$ cat src/rtl/spi_byte_sequencer.sv
// SPI byte sequencer: TX/RX byte FIFOs plus chip-select framing around the
// SPI host's start / next-byte handshake, keeping CS low across back-to-back bytes.
module spi_byte_sequencer #(
    parameter int TxDepth       = 4,
    parameter int RxDepth       = 4,
    parameter int CsSetupCycles = 2,
    parameter int CsHoldCycles  = 2
) (
    input  logic       clk_i,
    input  logic       rst_i,
    input  logic       tx_valid_i,
    input  logic [7:0] tx_data_i,
    output logic       tx_ready_o,
    output logic       rx_valid_o,
    output logic [7:0] rx_data_o,
    input  logic       rx_ready_i,
    input  logic       clear_i,
    output logic       rx_overflow_o,
    output logic       busy_o,
    output logic       cs_n_o,
    output logic       host_start_o,
    output logic [7:0] host_byte_o,
    input  logic       host_done_i,
    input  logic [7:0] host_byte_i
);

    localparam int CntMax = (CsSetupCycles > CsHoldCycles) ? CsSetupCycles : CsHoldCycles;
    localparam int CntW   = $clog2(CntMax + 1);
    localparam int TxAw   = $clog2(TxDepth);
    localparam int RxAw   = $clog2(RxDepth);

    localparam logic [CntW-1:0] SetupLast = CntW'(CsSetupCycles - 1);
    localparam logic [CntW-1:0] HoldLast  = CntW'(CsHoldCycles - 1);

    typedef enum logic [2:0] {
        ST_IDLE,
        ST_SETUP,
        ST_ISSUE,
        ST_WAIT,
        ST_GAP,
        ST_HOLD
    } state_e;

    state_e          state_q, state_d;
    logic [CntW-1:0] cnt_q;
    logic            done_q;
    logic            done_rise;
    logic            tx_pop;
    logic            rx_capture;

    // ---------------- TX FIFO ----------------
    logic [7:0]      tx_mem [TxDepth];
    logic [TxAw-1:0] tx_wptr, tx_rptr;
    logic [TxAw:0]   tx_count;
    logic            tx_push, tx_empty, tx_full;
    logic [7:0]      tx_head;

    assign tx_full    = (tx_count == (TxAw + 1)'(TxDepth));
    assign tx_empty   = (tx_count == '0);
    assign tx_ready_o = !tx_full;
    assign tx_push    = tx_valid_i && !tx_full;
    assign tx_head    = tx_mem[tx_rptr];

    always_ff @(posedge clk_i) begin
        // NOTE: sequential state uses non-blocking assignments so every flop samples pre-edge values.
        if (rst_i) begin
            tx_wptr  <= '0;
            tx_rptr  <= '0;
            tx_count <= '0;
        end else begin
            if (tx_push) tx_wptr <= tx_wptr + TxAw'(1);
            if (tx_pop)  tx_rptr <= tx_rptr + TxAw'(1);
            case ({tx_push, tx_pop})
                2'b10:   tx_count <= tx_count + (TxAw + 1)'(1);
                2'b01:   tx_count <= tx_count - (TxAw + 1)'(1);
                default: ;
            endcase
        end
    end

    // NOTE: storage arrays are not reset; the pointers and counts alone define what is valid.
    always_ff @(posedge clk_i) begin
        if (tx_push) tx_mem[tx_wptr] <= tx_data_i;
    end

    // ---------------- RX FIFO ----------------
    logic [7:0]      rx_mem [RxDepth];
    logic [RxAw-1:0] rx_wptr, rx_rptr;
    logic [RxAw:0]   rx_count;
    logic            rx_push, rx_pop, rx_full;
    logic            overflow_q;

    assign rx_full       = (rx_count == (RxAw + 1)'(RxDepth));
    assign rx_valid_o    = (rx_count != '0);
    assign rx_data_o     = rx_valid_o ? rx_mem[rx_rptr] : 8'h00;
    assign rx_pop        = rx_valid_o && rx_ready_i;
    assign rx_push       = rx_capture && !rx_full;
    assign rx_overflow_o = overflow_q;

    always_ff @(posedge clk_i) begin
        if (rst_i) begin
            rx_wptr    <= '0;
            rx_rptr    <= '0;
            rx_count   <= '0;
            overflow_q <= 1'b0;
        end else begin
            if (rx_push) rx_wptr <= rx_wptr + RxAw'(1);
            if (rx_pop)  rx_rptr <= rx_rptr + RxAw'(1);
            case ({rx_push, rx_pop})
                2'b10:   rx_count <= rx_count + (RxAw + 1)'(1);
                2'b01:   rx_count <= rx_count - (RxAw + 1)'(1);
                default: ;
            endcase
            // A drop outranks a simultaneous clear so no lost byte goes unreported.
            if (rx_capture && rx_full) overflow_q <= 1'b1;
            else if (clear_i)          overflow_q <= 1'b0;
        end
    end

    always_ff @(posedge clk_i) begin
        if (rx_push) rx_mem[rx_wptr] <= host_byte_i;
    end

    // ---------------- Sequencer FSM ----------------
    assign done_rise = host_done_i && !done_q;

    always_ff @(posedge clk_i) begin
        if (rst_i) begin
            state_q <= ST_IDLE;
            cnt_q   <= '0;
            done_q  <= 1'b0;
        end else begin
            state_q <= state_d;
            cnt_q   <= (state_d != state_q) ? '0 : cnt_q + CntW'(1);
            done_q  <= host_done_i;
        end
    end

    always_comb begin
        // NOTE: every signal driven here gets a default first so no path infers a latch.
        state_d    = state_q;
        tx_pop     = 1'b0;
        rx_capture = 1'b0;
        case (state_q)
            ST_IDLE:  if (!tx_empty) state_d = ST_SETUP;
            ST_SETUP: if (cnt_q == SetupLast) state_d = ST_ISSUE;
            ST_ISSUE: begin
                tx_pop  = 1'b1;
                state_d = ST_WAIT;
            end
            ST_WAIT: begin
                if (done_rise) begin
                    rx_capture = 1'b1;
                    state_d    = ST_GAP;
                end
            end
            // Host must be back at idle (done low) before it may see another start.
            ST_GAP:   if (!host_done_i) state_d = tx_empty ? ST_HOLD : ST_ISSUE;
            ST_HOLD: begin
                if (tx_push || !tx_empty)  state_d = ST_ISSUE;
                else if (cnt_q == HoldLast) state_d = ST_IDLE;
            end
            default:  state_d = ST_IDLE;
        endcase
    end

    // The byte register loads on the ISSUE pop; during ISSUE itself the head is
    // forwarded so host_start_o and host_byte_o become valid in the same cycle.
    logic [7:0] host_byte_q;

    always_ff @(posedge clk_i) begin
        if (rst_i)       host_byte_q <= 8'h00;
        else if (tx_pop) host_byte_q <= tx_head;
    end

    assign host_byte_o  = (state_q == ST_ISSUE) ? tx_head : host_byte_q;
    assign host_start_o = (state_q == ST_ISSUE) || (state_q == ST_WAIT);
    assign cs_n_o       = (state_q == ST_IDLE);
    assign busy_o       = (state_q != ST_IDLE);

endmodule
$ cat config.mk
export PLATFORM = ihp-sg13g2
export DESIGN_NAME = spi_byte_sequencer
export DESIGN_NICKNAME = d
export VERILOG_FILES = /design/src/rtl/spi_byte_sequencer.sv
export SDC_FILE = /design/constraint.sdc
export NUM_CORES = 1
export LEC_CHECK = 0
export BUFFER_PORTS_ARGS = -buffer_cell sg13g2_buf_2
export CAP_MARGIN = 0
export CELL_PAD_IN_SITES_DETAIL_PLACEMENT = 1
export CELL_PAD_IN_SITES_GLOBAL_PLACEMENT = 1
export CORE_ASPECT_RATIO = 0.5
export CORE_UTILIZATION = 24
export CTS_CLUSTER_DIAMETER = 80
export DETAILED_ROUTE_END_ITERATION = 6
export PLACE_DENSITY = 0.43
export SETUP_SLACK_MARGIN = 0.02
export SYNTH_ARGS = -nofsm -noshare
export SYNTH_HDL_FRONTEND = slang
export SYNTH_SLANG_ARGS = --single-unit
$ cat constraint.sdc
create_clock -name clk_i -period 3 [get_ports clk_i]
set_clock_uncertainty 0.2 [all_clocks]
set_input_delay 0 -clock clk_i [delete_from_list [all_inputs] [get_ports clk_i]]
set_output_delay 0 -clock clk_i [all_outputs]
set_load 0.05 [all_outputs]
$ cat ihp-sg13g2_excerpts/config.mk
# Some lines of ihp-sg13g2/config.mk
# The design's config.mk overrides what is set with ?=.
export DONT_USE_CELLS += \
sg13g2_lgcp_1 \
sg13g2_sighold \
sg13g2_slgcp_1 \
sg13g2_dfrbp_2
export MIN_ROUTING_LAYER    ?= Metal2
export MAX_ROUTING_LAYER    ?= Metal5
$ cat ihp-sg13g2_excerpts/tech.lef
# Some lines of ihp-sg13g2/lef/sg13g2_tech.lef
LAYER Metal1
  TYPE ROUTING ;
  DIRECTION HORIZONTAL ;
  PITCH 0.42 ;
  WIDTH 0.16 ;
END Metal1
LAYER Metal2
  TYPE ROUTING ;
  DIRECTION VERTICAL ;
  PITCH 0.48 ;
  WIDTH 0.20 ;
END Metal2
LAYER Metal3
  TYPE ROUTING ;
  DIRECTION HORIZONTAL ;
  PITCH 0.42 ;
  WIDTH 0.20 ;
END Metal3
LAYER Metal4
  TYPE ROUTING ;
  DIRECTION VERTICAL ;
  PITCH 0.48 ;
  WIDTH 0.20 ;
END Metal4
LAYER Metal5
  TYPE ROUTING ;
  DIRECTION HORIZONTAL ;
  PITCH 0.42 ;
  WIDTH 0.20 ;
END Metal5
# Some lines of ihp-sg13g2/lef/sg13g2_stdcell.lef
SITE CoreSite
  CLASS CORE ;
  SIZE 0.48 BY 3.78 ;
END CoreSite
$ cat ihp-sg13g2_excerpts/setRC.tcl
# Some lines of ihp-sg13g2/setRC.tcl
# kohm/um and pF/um, for estimates until the routed wires are extracted.
set_layer_rc -layer Metal2 -resistance 2.53519E-03 -capacitance 1.69121E-04
set_layer_rc -layer Metal3 -resistance 1.54329E-03 -capacitance 1.82832E-04
set_layer_rc -layer Metal4 -resistance 6.31424E-04 -capacitance 1.66454E-04
set_layer_rc -layer Metal5 -resistance 6.84051E-04 -capacitance 8.57431E-05
set_wire_rc -signal -resistance 2.07259E-03 -capacitance 1.73072E-04
set_wire_rc -clock -resistance 2.48603E-03 -capacitance 1.44812E-04
$ cat ihp-sg13g2_excerpts/cells.lib
/* Parts of the Liberty data used for synthesis and timing (excerpt, values as in the source). It
   holds, for a selection of cell families, the type with the most total area after synthesis (run
   1). Some cells of the worst setup path after synthesis (run 1) are included. Delay tables are
   given for some arcs of that path, cut to the rows and columns near its slews and loads. Where
   several tables fit an arc's edges, the slowest sets its delay; tables that set no delay on this
   path are left out. The other tables are samples, cut to their first index points. Other cells,
   attributes and tables are omitted. */
/* ihp-sg13g2/lib/sg13g2_stdcell_typ_1p20V_25C.lib */
library (sg13g2_stdcell_typ_1p20V_25C) {
  delay_model : table_lookup;
  capacitive_load_unit (1,pf);
  leakage_power_unit : "1pW";
  time_unit : "1ns";
  voltage_unit : "1V";
  nom_temperature : 25;
  nom_voltage : 1.2;
  operating_conditions (sg13g2_stdcell_typ_1p20V_25C) {
    process : 1;
    temperature : 25;
    voltage : 1.2;
  }
  power_lut_template (POWER_7x7ds1) {
    variable_1 : input_transition_time;
    variable_2 : total_output_net_capacitance;
  }
  lu_table_template (TIMING_DELAY_7x7ds1) {
    variable_1 : input_net_transition;
    variable_2 : total_output_net_capacitance;
  }
  power_lut_template (passive_POWER_7x1ds1) {
    variable_1 : input_transition_time;
  }
  cell (sg13g2_and2_1) {
    area : 9.072;
    pin (X) {
      direction : "output";
      function : "(A*B)";
      timing () {
        related_pin : "B";
        timing_sense : positive_unate;
        timing_type : combinational;
        cell_fall (TIMING_DELAY_7x7ds1) {
          index_1 ("0.0966, 0.174, 0.3294");
          index_2 ("0.001, 0.0234");
          values ( \
            "0.0973659, 0.155017", \
            "0.120862, 0.179861", \
            "0.154212, 0.216689" \
          );
        }
      }
    }
    pin (A) {
      direction : "input";
      capacitance : 0.00254256;
      rise_capacitance : 0.00254437;
      fall_capacitance : 0.00254074;
    }
    pin (B) {
      direction : "input";
      capacitance : 0.00253612;
      rise_capacitance : 0.0025895;
      fall_capacitance : 0.00248274;
    }
  }
  cell (sg13g2_buf_1) {
    area : 7.2576;
    pin (X) {
      direction : "output";
      function : "A";
      timing () {
        related_pin : "A";
        timing_sense : positive_unate;
        timing_type : combinational;
        cell_rise (TIMING_DELAY_7x7ds1) {
          index_1 ("0.0186, 0.0966, 0.174");
          index_2 ("0.039, 0.0648, 0.108");
          values ( \
            "0.158891, 0.230819, 0.350969", \
            "0.192875, 0.26469, 0.385024", \
            "0.214343, 0.286279, 0.406452" \
          );
        }
      }
    }
    pin (A) {
      direction : "input";
      capacitance : 0.00226339;
      rise_capacitance : 0.00229273;
      fall_capacitance : 0.00223405;
    }
  }
  cell (sg13g2_buf_8) {
    area : 23.5872;
    cell_leakage_power : 692.69;
    pin (X) {
      direction : "output";
      function : "A";
    }
    pin (A) {
      direction : "input";
      capacitance : 0.00856578;
      rise_capacitance : 0.00870885;
      fall_capacitance : 0.00842272;
    }
  }
  cell (sg13g2_dfrbpq_1) {
    area : 48.9888;
    cell_leakage_power : 510.516;
    pin (Q) {
      direction : "output";
      function : "IQ";
      timing () {
        related_pin : "CLK";
        timing_sense : non_unate;
        timing_type : rising_edge;
        cell_rise (TIMING_DELAY_7x7ds1) {
          index_1 ("0.0186, 0.0966, 0.174");
          index_2 ("0.001, 0.0234");
          values ( \
            "0.156312, 0.221556", \
            "0.193883, 0.259702", \
            "0.219552, 0.28525" \
          );
        }
      }
    }
    pin (CLK) {
      direction : "input";
      capacitance : 0.00276968;
      rise_capacitance : 0.00296935;
      fall_capacitance : 0.00253673;
      internal_power () {
        rise_power (passive_POWER_7x1ds1) {
          index_1 ("0.0186, 0.0966");
          values ( \
            "0.0110468, 0.0106605" \
          );
        }
      }
    }
    pin (D) {
      direction : "input";
      capacitance : 0.00141962;
      rise_capacitance : 0.00140953;
      fall_capacitance : 0.00142972;
    }
    pin (RESET_B) {
      direction : "input";
      capacitance : 0.00508666;
      rise_capacitance : 0.00509659;
      fall_capacitance : 0.00507838;
    }
    ff (IQ,IQN) {
      clear : "RESET_B'";
      clocked_on : "CLK";
      next_state : "D";
    }
  }
  cell (sg13g2_mux2_1) {
    area : 18.144;
    cell_leakage_power : 246.339;
    pin (X) {
      direction : "output";
      function : "(!S*A0)+(S*A1)";
      timing () {
        related_pin : "A1";
        timing_sense : positive_unate;
        timing_type : combinational;
        cell_fall (TIMING_DELAY_7x7ds1) {
          index_1 ("0.0186, 0.0966");
          index_2 ("0.039, 0.0648");
          values ( \
            "0.209285, 0.267736", \
            "0.242149, 0.300674" \
          );
        }
      }
      internal_power () {
        related_pin : "S";
        rise_power (POWER_7x7ds1) {
          index_1 ("0.0186, 0.0966");
          index_2 ("0.001, 0.0234");
          values ( \
            "0.00907677, 0.00945737", \
            "0.00898543, 0.00934673" \
          );
        }
      }
    }
    pin (A0) {
      direction : "input";
      capacitance : 0.00278055;
      rise_capacitance : 0.00282301;
      fall_capacitance : 0.00273808;
    }
    pin (A1) {
      direction : "input";
      capacitance : 0.00288461;
      rise_capacitance : 0.0029269;
      fall_capacitance : 0.00284232;
    }
    pin (S) {
      direction : "input";
      capacitance : 0.00505031;
      rise_capacitance : 0.00509659;
      fall_capacitance : 0.00500403;
    }
  }
  cell (sg13g2_mux4_1) {
    area : 38.1024;
    pin (X) {
      direction : "output";
      function : "(A0*(!S0*!S1))+(A1*(S0*!S1))+(A2*(!S0*S1))+(A3*(S0*S1))";
      timing () {
        related_pin : "S0";
        timing_sense : negative_unate;
        timing_type : combinational;
        when : "(A2 * !A3 * S1)";
        cell_fall (TIMING_DELAY_7x7ds1) {
          index_1 ("0.174, 0.3294");
          index_2 ("0.001, 0.0234");
          values ( \
            "0.259685, 0.3404", \
            "0.296848, 0.377372" \
          );
        }
      }
    }
    pin (A0) {
      direction : "input";
      capacitance : 0.0027824;
      rise_capacitance : 0.00282588;
      fall_capacitance : 0.00273892;
    }
    pin (A1) {
      direction : "input";
      capacitance : 0.00275974;
      rise_capacitance : 0.00280055;
      fall_capacitance : 0.00271894;
    }
    pin (A2) {
      direction : "input";
      capacitance : 0.00278105;
      rise_capacitance : 0.0028228;
      fall_capacitance : 0.0027393;
    }
    pin (A3) {
      direction : "input";
      capacitance : 0.00284281;
      rise_capacitance : 0.00288339;
      fall_capacitance : 0.00280222;
    }
    pin (S0) {
      direction : "input";
      capacitance : 0.00824878;
      rise_capacitance : 0.00983066;
      fall_capacitance : 0.0066669;
    }
    pin (S1) {
      direction : "input";
      capacitance : 0.00501805;
      rise_capacitance : 0.0050733;
      fall_capacitance : 0.0049628;
    }
  }
}
---- Word level (Yosys, flattened, before mapping) ----
Memories as Yosys holds them, arrays and structs flattened. A register that Yosys moved wholly into a read port is not among the register bits.
Cells that the tools add are included.
Widths: inputs -> output; s select.
word-level totals
  bits in registers ....................... 29
  bits in writable memories ............... 64
  bits of input ports ..................... 22
  word-level logic and storage cells ...... 79
  memories ................................ 2
memory list
  name    depth  width  rd ports  clocked after memory_dff  write ports  RTL line  source
  rx_mem  4      8      1         1                         1            87        logic [7:0] rx_mem [RxDepth];
  tx_mem  4      8      1         1                         1            52        logic [7:0] tx_mem [TxDepth];
operators by class
  $add $sub $neg .......................... 9
  equality and inequality tests ........... 13
  muxes and demuxes ....................... 25
  reductions and logical operators ........ 19
operators with widths
  kind                 count
  $mux 3               7
  $pmux 3 s6           1
  $mux 8               2
  $eq 3x3->1 const B   4
  $pmux 3 s2           2
  $add 2x1->2 const B  5
  $mux 1               9
  $mux 2               4
  $add 3x1->3 const B  2
  $eq 2x1->1 const B   3
  $eq 3x2->1 const B   2
  $logic_not 3->1      2
  $reduce_bool 2->1    3
  $reduce_bool 3->1    2
  $sub 3x1->3 const B  2
  $logic_and 1x1->1    5
  $eq 2x2->1 const B   2
  $logic_not 1->1      4
  $eq 3x1->1 const B   1
  $ne 3x3->1           1
  $logic_or 1x1->1     2
  $reduce_or 2->1      1

---- Logic depth before layout (Yosys ltp) ----
Gate-level depths: netlist (run 1).
  depth in word-level cells ............... 8
  gate-level depth with buffers ........... 7
  gate-level depth less buffers ........... 5

---- Least setup slack after synthesis (run 1) ----
No wires, ideal clock.
  kind .................................... flip-flop to flip-flop
  start ................................... reg with a tool-made name
  end ..................................... reg host_byte_q[0]
  setup time .............................. 118 ps
  arrival ................................. 1098 ps
  required time ........................... 2682 ps
  path slack .............................. 1584 ps
  stages on the path, launching flop included .. 5
  buffers on the path ..................... 1
  clock period less this slack ............ 1416 ps
  cell sequence ........................... dfrbpq_1 -> buf_1 -> mux4_1 -> mux2_1 -> and2_1
RTL lines
  element               RTL line  source
  to (signal assigned)  173       else if (tx_pop) host_byte_q <= tx_head;
  to (decl)             169       logic [7:0] host_byte_q;

---- Final worst setup path (run 1) ----
  start ................................... reg state_q[2]
  end ..................................... out host_byte_o[3]
on the way
  cells in the longest elaborated chain, start to end .. 2
ends and longest elaborated chain
  element                 RTL line  source
  from (decl)             44        state_e state_q, state_d;
  from (signal assigned)  133       state_q <= state_d;
  $eq 3x2->1              176       assign host_byte_o = (state_q == ST_ISSUE) ? tx_head : host_byte_q;
  $mux 8                  176
  to (decl)               22        output logic [7:0] host_byte_o,
Every way passes these cells.

---- Cells and area after synthesis (run 1), for the excerpt's cell types ----
instances and area
  cell type         count  total area (um^2)
  dfrbpq_1          97     4751.9
  mux2_1            72     1306.4
  mux4_1            16     609.6
  buf_8             11     259.5
  and2_1            18     163.3
  buf_1             9      65.3
  other types (28)  153    1536.7
  total             376    8692.7

---- Cell delays on the worst setup path before layout (run 1) ----
No wires, ideal clock.
launch
  kind .................................... flip-flop to flip-flop
  clock arrival at the launching flip-flop .. 0.0000 ns
arcs
  cell type  arc       edge in and out  input transition (ns)  output load (pF)  arc delay (ns)
  dfrbpq_1   CLK to Q  rise to rise     0.0000                 0.0023            0.1511
  buf_1      A to X    rise to rise     0.0221                 0.0786            0.2709
  mux4_1     S0 to X   rise to fall     0.3267                 0.0028            0.3028
  mux2_1     A1 to X   fall to fall     0.0439                 0.0525            0.2505
  and2_1     B to X    fall to fall     0.1751                 0.0014            0.1222
end of the path
  arrival ................................. 1.0975 ns
  required time ........................... 2.6817 ns
  path slack .............................. 1.5842 ns

==> flow_summary.toml, run 1 <==
[grt]
gr-usage-all-layers_pct = 4.33
grt_use_metal4_pct = 0
gr-max-usage-layer = "Metal2"
use_metal3_pct = 7.25
grt_pass1_wl_um = 24800
globalRouteOverflowTotal = 0
antenna_found_initial = 0
grt_max_degree = 17
grt_pass1_vias = 3529
metal2_usage_pct = 10.4

[placement]
dp.cells = 500
post-dp-hpwl_um = 10900
io_buffers = 43
dpl-instance-area_um2 = 9440
place.gp.congestion = 0.455

[routing]
routed_via_density = 5.51
drt_first_pass_iters = 4
route.detailed.drc = 0
drt_iter0_drc = 82
wl_per_cell_um = 28.4
finalWirelength_um = 15700
vias = 3053
ant_nets = 0

[status]
violations = "fanout limit"
outcome = "finished with violations"

[floorplanning]
taps = 0
rows = 35
fp.coreArea_um2 = 35600
die_h_um = 170
die_width_um = 304
fp.dieArea_um2 = 51600
start_util_pct = 24.4
ios = 44

[sta]
tns_ns = 0
rsz0062_at_grt = "false"
final_hold_viol_count = 0
fin_crit_sh_pct = 61.6
finalCriticalPeriod_ns = 1.85
slew-limit-headroom_pct = 74.3
tightest_slew_ns = 0.645
drv_fanout = 1
fmaxAchievable_mhz = 541
slew_viol_final = 0
setup_violations = 0

[critical_path]
critPathLaunchType = "register"
critPathKind = "reg -> out"
critPathArrivalTime_ns = 1.65
r2r_end = "rx_mem[1][5]$_DFFE_PP_"
cp_top_family = "simple AND/OR/NAND/NOR gates"
rr_worst_depth = 4
path_cells = "nand2b_2 -> nor2_1 -> buf_1 -> mux2_1 -> buf_2"
slowest_stage = "nor2_1"
r2r_start = "state_q[0]$_SDFF_PP0_"
crit_buf_inv = 2
end_kind = "output port"
cpPeakStageDelay_ns = 0.36
crit_required_ns = 2.80
ff2ff_setup_slack_ns = 1.18
crit_fanout = 7

[hold_path]
hold_start = "host_byte_i[2]"
hold_class = "in -> reg"
hold_depth = 3
holdPathEnd = "rx_mem[3][2]$_DFFE_PP_"

[yosys]
netlist_instances = 376
ys_seq_area_share_pct = 54.7
syn_area_per_cell_um2 = 23.1
synth-seq-cells = 97
yosysMostFrequentCell = "dfrbpq_1"
yosysWarningCount = 1
synth_top_area_share_pct = 54.7
syn_area_um2 = 8690
yosysTopAreaCell = "dfrbpq_1"
synth_area_leaders = "dfrbpq_1 55%, mux2_1 15%, mux4_1 7.0%, buf_8 3.0%, and2_1 1.9%"
synthTopCellsByCount = "97 x dfrbpq_1, 72 x mux2_1, 19 x nor2_1"
ys.flop_type = "dfrbpq_1"
ys_types = 34

[layout]
design_area_um2 = 10600
fin_nets = 563
drive_above_1_share_pct = 13.0
syn2layout_area_growth_pct = 22.3
final_cells = 554
n_antenna_cell = 0

[clock_tree]
clock-root-buffer = "buf_8"
clock_sinks = 97
path_clk_slew_ns = 0.03
cts_resized = 0
cts_tree = "built"
htree_levels = 4
cts_setup_buffers = 0
cts_buffers = 17
clockBufferDepth = 2
clk_latency_ns = 0.30

[pwr]
power_leakage_nw = 1580
ir_drop_mv = 2.55
power-per-cell-area_nw_per_um2 = 366

[flow_run]
drv_cap = 0
worst min-delay path: stages:
cell           delay [ns]
dlygate4sd3_1        0.34
buf_2                0.09
mux2_1               0.09
state kept, by name, indices dropped and copies added (netlist names), 3 cells and up, named ones only:
| name | flops |
|---|---|
| rx_count | 3 |
| state_q | 3 |
| tx_mem | 32 |
| host_byte_q | 8 |
| tx_count | 3 |
| rx_mem | 32 |
metal layers:
metal | up-vias | wire length [um]
Metal1 | 1676 | -
Metal2 | 1367 | 8520
Metal3 | 10 | 7170
Metal4 | 0 | 37
Metal5 | - | 0
area by class of cell:
cell class / instances / area, um^2
clock buffers: 17 / 749
multi-input cells: 232 / 3400
repair buffers: 81 / 865
tie cells: 97 / 704
fillers: 2459 / 24900
flip-flops and latches: 97 / 4750
clock inverters: 15 / 81.6
inverters: 15 / 85.3
cells in the final DEF, fill, tap and decap left out, types with 2 or more instances in the layout:
cell           netlist  final
dfrbpq_1            97     97
tiehi                1     97
mux2_1              72     72
buf_2                6     43
inv_1               13     28
dlygate4sd3_1        0     22
nor2_1              19     19
and2_1              18     18
mux4_1              16     16
buf_16               0     16
buf_1                9     16
o21ai_1             15     15
a21oi_1             12     12
nor3_1              11     11
nand2_1             10     10
nand3_1              6      6
nor4_1               6      6
nand3b_1             5      5
nor2b_1              5      5
mux2_2               5      5
and3_1               4      4
nor4_2               4      4
or3_1                3      3
a22oi_1              3      3
xnor2_1              3      3
xor2_1               3      3
nand4_1              3      3
inv_2                2      2
a21o_1               2      2
nand2b_1             2      2
or2_1                2      2
worst max path at each step:
| stage | to | cells after the start | slack, ns | start |
|---|---|---|---|---|
| after floorplan | host_byte_q[0]$_SDFFE_PP0P_ | 4 | 1.58 | register |
| after global placement | rx_mem[1][5]$_DFFE_PP_ | 4 | 1.16 | state_q[0]$_SDFF_PP0_ |
| after detailed placement | rx_mem[1][0]$_DFFE_PP_ | 4 | 1.14 | state_q[0]$_SDFF_PP0_ |
| after CTS | host_byte_o[6] | 5 | 1.01 | state_q[2]$_SDFF_PP0_ |
| after global routing | host_byte_o[3] | 5 | 0.90 | state_q[2]$_SDFF_PP0_ |
| final | host_byte_o[3] | 5 | 1.15 | state_q[2]$_SDFF_PP0_ |
kinds of logic (layout without fill, tap and decap cells):
kind of cell	Yosys count	count (layout)	synth area share [%]
DFF	97	97	54.7
AOI/OAI and AO/OA	33	33	3.65
buffers and inverters	46	128	6.18
muxes	93	93	23.2
other	1	97	0.0835
xor gates and xnor gates	6	6	1.00
and+or+nand+nor	100	100	11.2
stage by stage:
stage	total power (W)	util, %	hold slack [ns]	worst slack, ns
detailed placement	0.00266	26.6	-0.0365	1.14
global route	0.00407	29.9	0.0631	0.903
finish	0.00389	29.9	0.0814	1.15
floorplan	0.00253	-	-0.103	1.58
CTS	0.00395	29.9	0.0495	1.01
global placement	0.00266	26.6	-0.0392	1.16
where the power goes:
| part | internal (W) | total, W | switching [W] |
|---|---|---|---|
| Combinational | 0.000268 | 0.000514 | 0.000246 |
| Clock | 0.000814 | 0.00124 | 0.000427 |
| Sequential | 0.00204 | 0.00213 | 0.0000877 |
| Total | 0.00313 | 0.00389 | 0.000761 |
timing repair:
action                     4_1_cts  5_1_grt
setup endpoints to repair        0        0
hold buffers                    22        0
hold endpoints to repair        91        0
Power figures use the tool's default switching activity.
==> inputs of run 2 (changes only) <==
Settings changed: ABC_AREA set to 1, PLACE_DENSITY 0.43 to 0.46.
Clock period 3 ns to 1.8 ns, I/O delays scaled along.
==> flow_summary.toml, run 2 <==
[layout]
n_antenna_cell = 0
mostFrequentLayoutCells = "113 x nand2_1, 105 x o21ai_1, 97 x dfrbpq_1, 97 x tiehi, 78 x inv_1"
final_cells = 764
drive_above_1_share_pct = 10.1
syn2layout_area_growth_pct = 27.4
fin_nets = 773
final_common_cell = "nand2_1"
fin_util_pct = 31.7
reg_top3 = "rx_mem: 32 flops, tx_mem: 32 flops, host_byte_q: 8 flops"

[sta]
slew-limit-headroom_pct = 89.3
slew_viol_final = 0
rsz0062_at_grt = "false"
final_hold_viol_count = 0
tns_ns = 0
fmaxAchievable_mhz = 623
setup_violations = 0
finalCriticalPeriod_ns = 1.60
drv_fanout = 1
tightest_slew_ns = 0.269
fin_crit_sh_pct = 89.2

[critical_path]
critPathKind = "reg -> reg"
crit_required_ns = 1.77
end_kind = "register"
crit_fanout = 8
critPathArrivalTime_ns = 1.57
critPathLaunchType = "register"

[placement]
place.gp.congestion = 0.451
io_buffers = 43
dp.cells = 704
post-dp-hpwl_um = 12500

[status]
violations = "fanout limit"
outcome = "finished with violations"

[routing]
finalWirelength_um = 16500
wl_per_cell_um = 21.6
routed_via_density = 5.02
ant_nets = 0
drt_iter0_drc = 146
vias = 3832
drt_first_pass_iters = 4
route.detailed.drc = 0

[floorplanning]
start_util_pct = 24.9
ios = 44
die_h_um = 168
fp.dieArea_um2 = 50600
die_width_um = 301
fp.coreArea_um2 = 34200
rows = 34
taps = 0

[clock_tree]
cts_buffers = 17
clockBufferDepth = 2
clock-root-buffer = "buf_8"
clock_sinks = 97
cts_tree = "built"
htree_levels = 4
clk_latency_ns = 0.30
path_clk_slew_ns = 0.03

[grt]
gr-usage-all-layers_pct = 4.48
grt_max_degree = 17
antenna_found_initial = 0
grt_pass1_wl_um = 26400
grt_pass1_vias = 4179
globalRouteOverflowTotal = 0

[yosys]
ys.flop_type = "dfrbpq_1"
netlist_instances = 556
syn_area_per_cell_um2 = 15.3
yosysWarningCount = 1
syn_area_um2 = 8500
synth_top_area_share_pct = 55.9
synth-seq-cells = 97
synthTopCellsByCount = "114 x nand2_1, 105 x o21ai_1, 97 x dfrbpq_1"
yosysMostFrequentCell = "nand2_1"
synth_area_leaders = "dfrbpq_1 56%, o21ai_1 11%, nand2_1 9.7%, a21oi_1 4.9%, inv_1 4.1%"
yosysTopAreaCell = "dfrbpq_1"
ys_seq_area_share_pct = 55.9
ys_types = 25

[hold_path]
hold_class = "reg -> reg"

[pwr]
power_leakage_nw = 1440
ir_drop_mv = 5.34
power-per-cell-area_nw_per_um2 = 593

[flow_run]
drv_cap = 0
==> run 2: cell types whose count changed after synthesis, moves of 20 or more <==
cell     change
a21oi_1     +34
inv_1       +51
nand3_1     +20
o21ai_1     +90
mux2_1      -72
nand2_1    +104
==> run 2: repair_timing <==
item,4_1_cts,5_1_grt
setup endpoints to repair,6,11
resized for setup,2,1
hold endpoints to repair,91,0
setup buffers,0,6
hold buffers,22,0
==> run 2: kinds of logic after synthesis <==
group	share of synthesized area, %
AND/OR/NAND/NOR	20.1
XOR/XNOR	0.341
flip-flops	55.9
buffers and inverters	7.34
other	0.0854
AO/OA/AOI/OAI	16.3
==> run 2: worst paths after layout <==
path | slack, ns | from | end | cells after the start
worst max-delay path | 0.20 | state_q[1]$_SDFF_PP0_ | rx_mem[1][4]$_DFFE_PP_ | 8
worst min-delay path | 0.09 | rx_mem[1][5]$_DFFE_PP_ | rx_mem[1][5]$_DFFE_PP_ | 2
worst min register to register | 0.09 | rx_mem[1][5]$_DFFE_PP_ | rx_mem[1][5]$_DFFE_PP_ | 2
worst max register to register | 0.20 | state_q[1]$_SDFF_PP0_ | rx_mem[1][4]$_DFFE_PP_ | 8
==> run 2: layer usage <==
metal | vias to the layer above | wire length, um | track usage, %
Metal1 | 2185 | - | -
Metal2 | 1641 | 9120 | 10.7
Metal3 | 6 | 7330 | 7.51
Metal4 | 0 | 30 | 0
Metal5 | - | 0 | 0
==> run 2: through the flow <==
| step | total power, W | setup slack [ns] | area, um^2 | hold slack [ns] |
|---|---|---|---|---|
| after detailed placement | 0.00439 | 0.145 | 9580 | -0.0545 |
| after global routing | 0.00675 | 0.0208 | 10800 | 0.0667 |
| after global placement | 0.00438 | 0.239 | 9580 | -0.0616 |
| after floorplan | 0.00415 | 0.228 | 9200 | -0.0956 |
| after CTS | 0.00652 | 0.0942 | 10800 | 0.0467 |
| final | 0.00642 | 0.195 | 10800 | 0.0888 |
==> run 2: worst max-delay path, stage by stage (launching register included) <==
cell	delay [ns]
dfrbpq_1	0.26
inv_4	0.05
nor2_2	0.11
nor2b_2	0.18
nand2_2	0.12
nor2_2	0.13
nand2_2	0.13
buf_1	0.17
o21ai_1	0.11
==> run 2: area by class of cell <==
cell class                 count  area [um^2]
fill                        2508        23300
clock inverter                15         81.6
tie                           97          704
clock buffer                  17          749
sequential                    97         4750
inverter                      65          361
timing repair buffer         106         1060
multi-input combinational    367         3120
==> run 2: report_power, final <==
| group | switching (W) | internal, W |
|---|---|---|
| Combinational | 0.000540 | 0.000320 |
| Clock | 0.000693 | 0.00136 |
| Sequential | 0.000123 | 0.00339 |
==> inputs of run 3 (changes only) <==
Settings changed: BUFFER_PORTS_ARGS -buffer_cell sg13g2_buf_2 to -buffer_cell sg13g2_buf_4, CTS_BUF_LIST set to sg13g2_buf_8.
==> flow_summary.toml, run 3 (same netlist as run 2, synthesis figures left out) <==
[clock_tree]
clockBufferDepth = 2
cts_buffers = 17
clock_sinks = 97
clock-root-buffer = "buf_8"
cts_tree = "built"
clk_latency_ns = 0.24
htree_levels = 4
path_clk_slew_ns = 0.04

[routing]
drt_first_pass_iters = 4
dr_wl_metal4_um = 24
drt_iter0_drc = 130
vias = 3888
finalWirelength_um = 16400
route.detailed.drc = 0
ant_nets = 0
wl_metal2_um = 9000
wl_per_cell_um = 21.5
wl_metal3_um = 7350
routed_via_density = 5.11

[placement]
dp.cells = 705
place.gp.congestion = 0.452
post-dp-hpwl_um = 12400
io_buffers = 43

[floorplanning]
die_width_um = 301
fp.dieArea_um2 = 50600
fp.coreArea_um2 = 34200
die_h_um = 168
rows = 34
taps = 0
ios = 44
start_util_pct = 24.9

[critical_path]
critPathLaunchType = "register"
end_kind = "register"
critPathKind = "reg -> reg"
critPathArrivalTime_ns = 1.47
crit_fanout = 8
crit_required_ns = 1.71

[layout]
final_cells = 761
fill_cells = 2511
n_antenna_cell = 0
drive_above_1_share_pct = 9.72
seqCellArea_um2 = 4750
fin_nets = 770
syn2layout_area_growth_pct = 25.7
mostFrequentLayoutCells = "114 x nand2_1, 105 x o21ai_1, 97 x dfrbpq_1, 97 x tiehi, 78 x inv_1"
multiInputGateArea_um2 = 3120
final_common_cell = "nand2_1"
reg_top3 = "rx_mem: 32 flops, tx_mem: 32 flops, host_byte_q: 8 flops"

[sta]
rsz0062_at_grt = "false"
finalCriticalPeriod_ns = 1.56
final_hold_viol_count = 0
slew_viol_final = 0
drv_fanout = 1
fmaxAchievable_mhz = 639
slew-limit-headroom_pct = 89.9
tns_ns = 0
fin_crit_sh_pct = 86.9
setup_violations = 0
tightest_slew_ns = 0.252

[grt]
globalRouteOverflowTotal = 0
gr-usage-all-layers_pct = 4.49
antenna_found_initial = 0
grt_pass1_wl_um = 26500
grt_pass1_vias = 4317
grt_max_degree = 17

[pwr]
power_leakage_nw = 1450
ir_drop_mv = 7.42
power-per-cell-area_nw_per_um2 = 535

[status]
outcome = "finished with violations"
violations = "fanout limit"

[flow_run]
drv_cap = 0

[hold_path]
hold_class = "reg -> reg"
==> run 3: cell types whose count changed in the layout (fill, tap and decap cells not counted), sizes merged <==
| cell | previous run | this run |
|---|---|---|
| buf | 101 | 98 |
==> run 3: final timing paths <==
path	start	endpoint	slack, ns	depth (start not counted)
max	state_q[1]$_SDFF_PP0_	rx_mem[2][0]$_DFFE_PP_	0.24	8
min	rx_mem[1][7]$_DFFE_PP_	rx_mem[1][7]$_DFFE_PP_	0.09	2
max reg2reg	state_q[1]$_SDFF_PP0_	rx_mem[2][0]$_DFFE_PP_	0.24	8
min reg2reg	rx_mem[1][7]$_DFFE_PP_	rx_mem[1][7]$_DFFE_PP_	0.09	2
==> run 3: power breakdown <==
part | internal [W] | total [W] | switching, W
sequential | 0.00338 | 0.00350 | 0.000118
combinational | 0.000359 | 0.000905 | 0.000546
clock | 0.000714 | 0.00131 | 0.000596
==> run 3: cell type report <==
class / instances / share of cell area [%]
tie cells: 97 / 6.59
inverters: 65 / 3.38
clock inverters: 15 / 0.764
flip-flops and latches: 97 / 44.5
repair buffers: 103 / 11.9
clock buffers: 17 / 3.75
multi-input cells: 367 / 29.2
==> run 3: critical path, stage by stage (launching register included) <==
cell and delay, ns:
dfrbpq_1 0.26, inv_4 0.05, nor2_2 0.09, nor2b_2 0.17
nand2_2 0.12, inv_1 0.08, nand3_1 0.20, buf_2 0.17
o21ai_1 0.09
==> run 3: metrics by stage <==
step                      worst slack [ns]  hold WS, ns  util, %  total power, W  cell area (um^2)
after detailed placement             0.162      -0.0161     28.7         0.00443              9820
after CTS                           0.0880       0.0881     31.2         0.00580             10700
after global placement               0.257      -0.0192     28.7         0.00442              9820
final                                0.235       0.0889     31.3         0.00572             10700
after global routing                0.0212       0.0924     31.3         0.00602             10700
after floorplan                      0.228      -0.0956        -         0.00415              9200
==> run 3: layer usage <==
metal   vias to the layer above  part of all wire, %  track usage [%]
Metal5                        -                    0                0
Metal1                     2178                    -                -
Metal4                        0                 0.15                0
Metal2                     1704                   55             10.7
Metal3                        6                   45             7.52
==> run 3: timing repair <==
action,CTS,global route
endpoints found under the hold margin,91,0
hold buffers,22,0
gates resized for setup,0,1
setup endpoints to repair,0,12
setup buffers,0,2
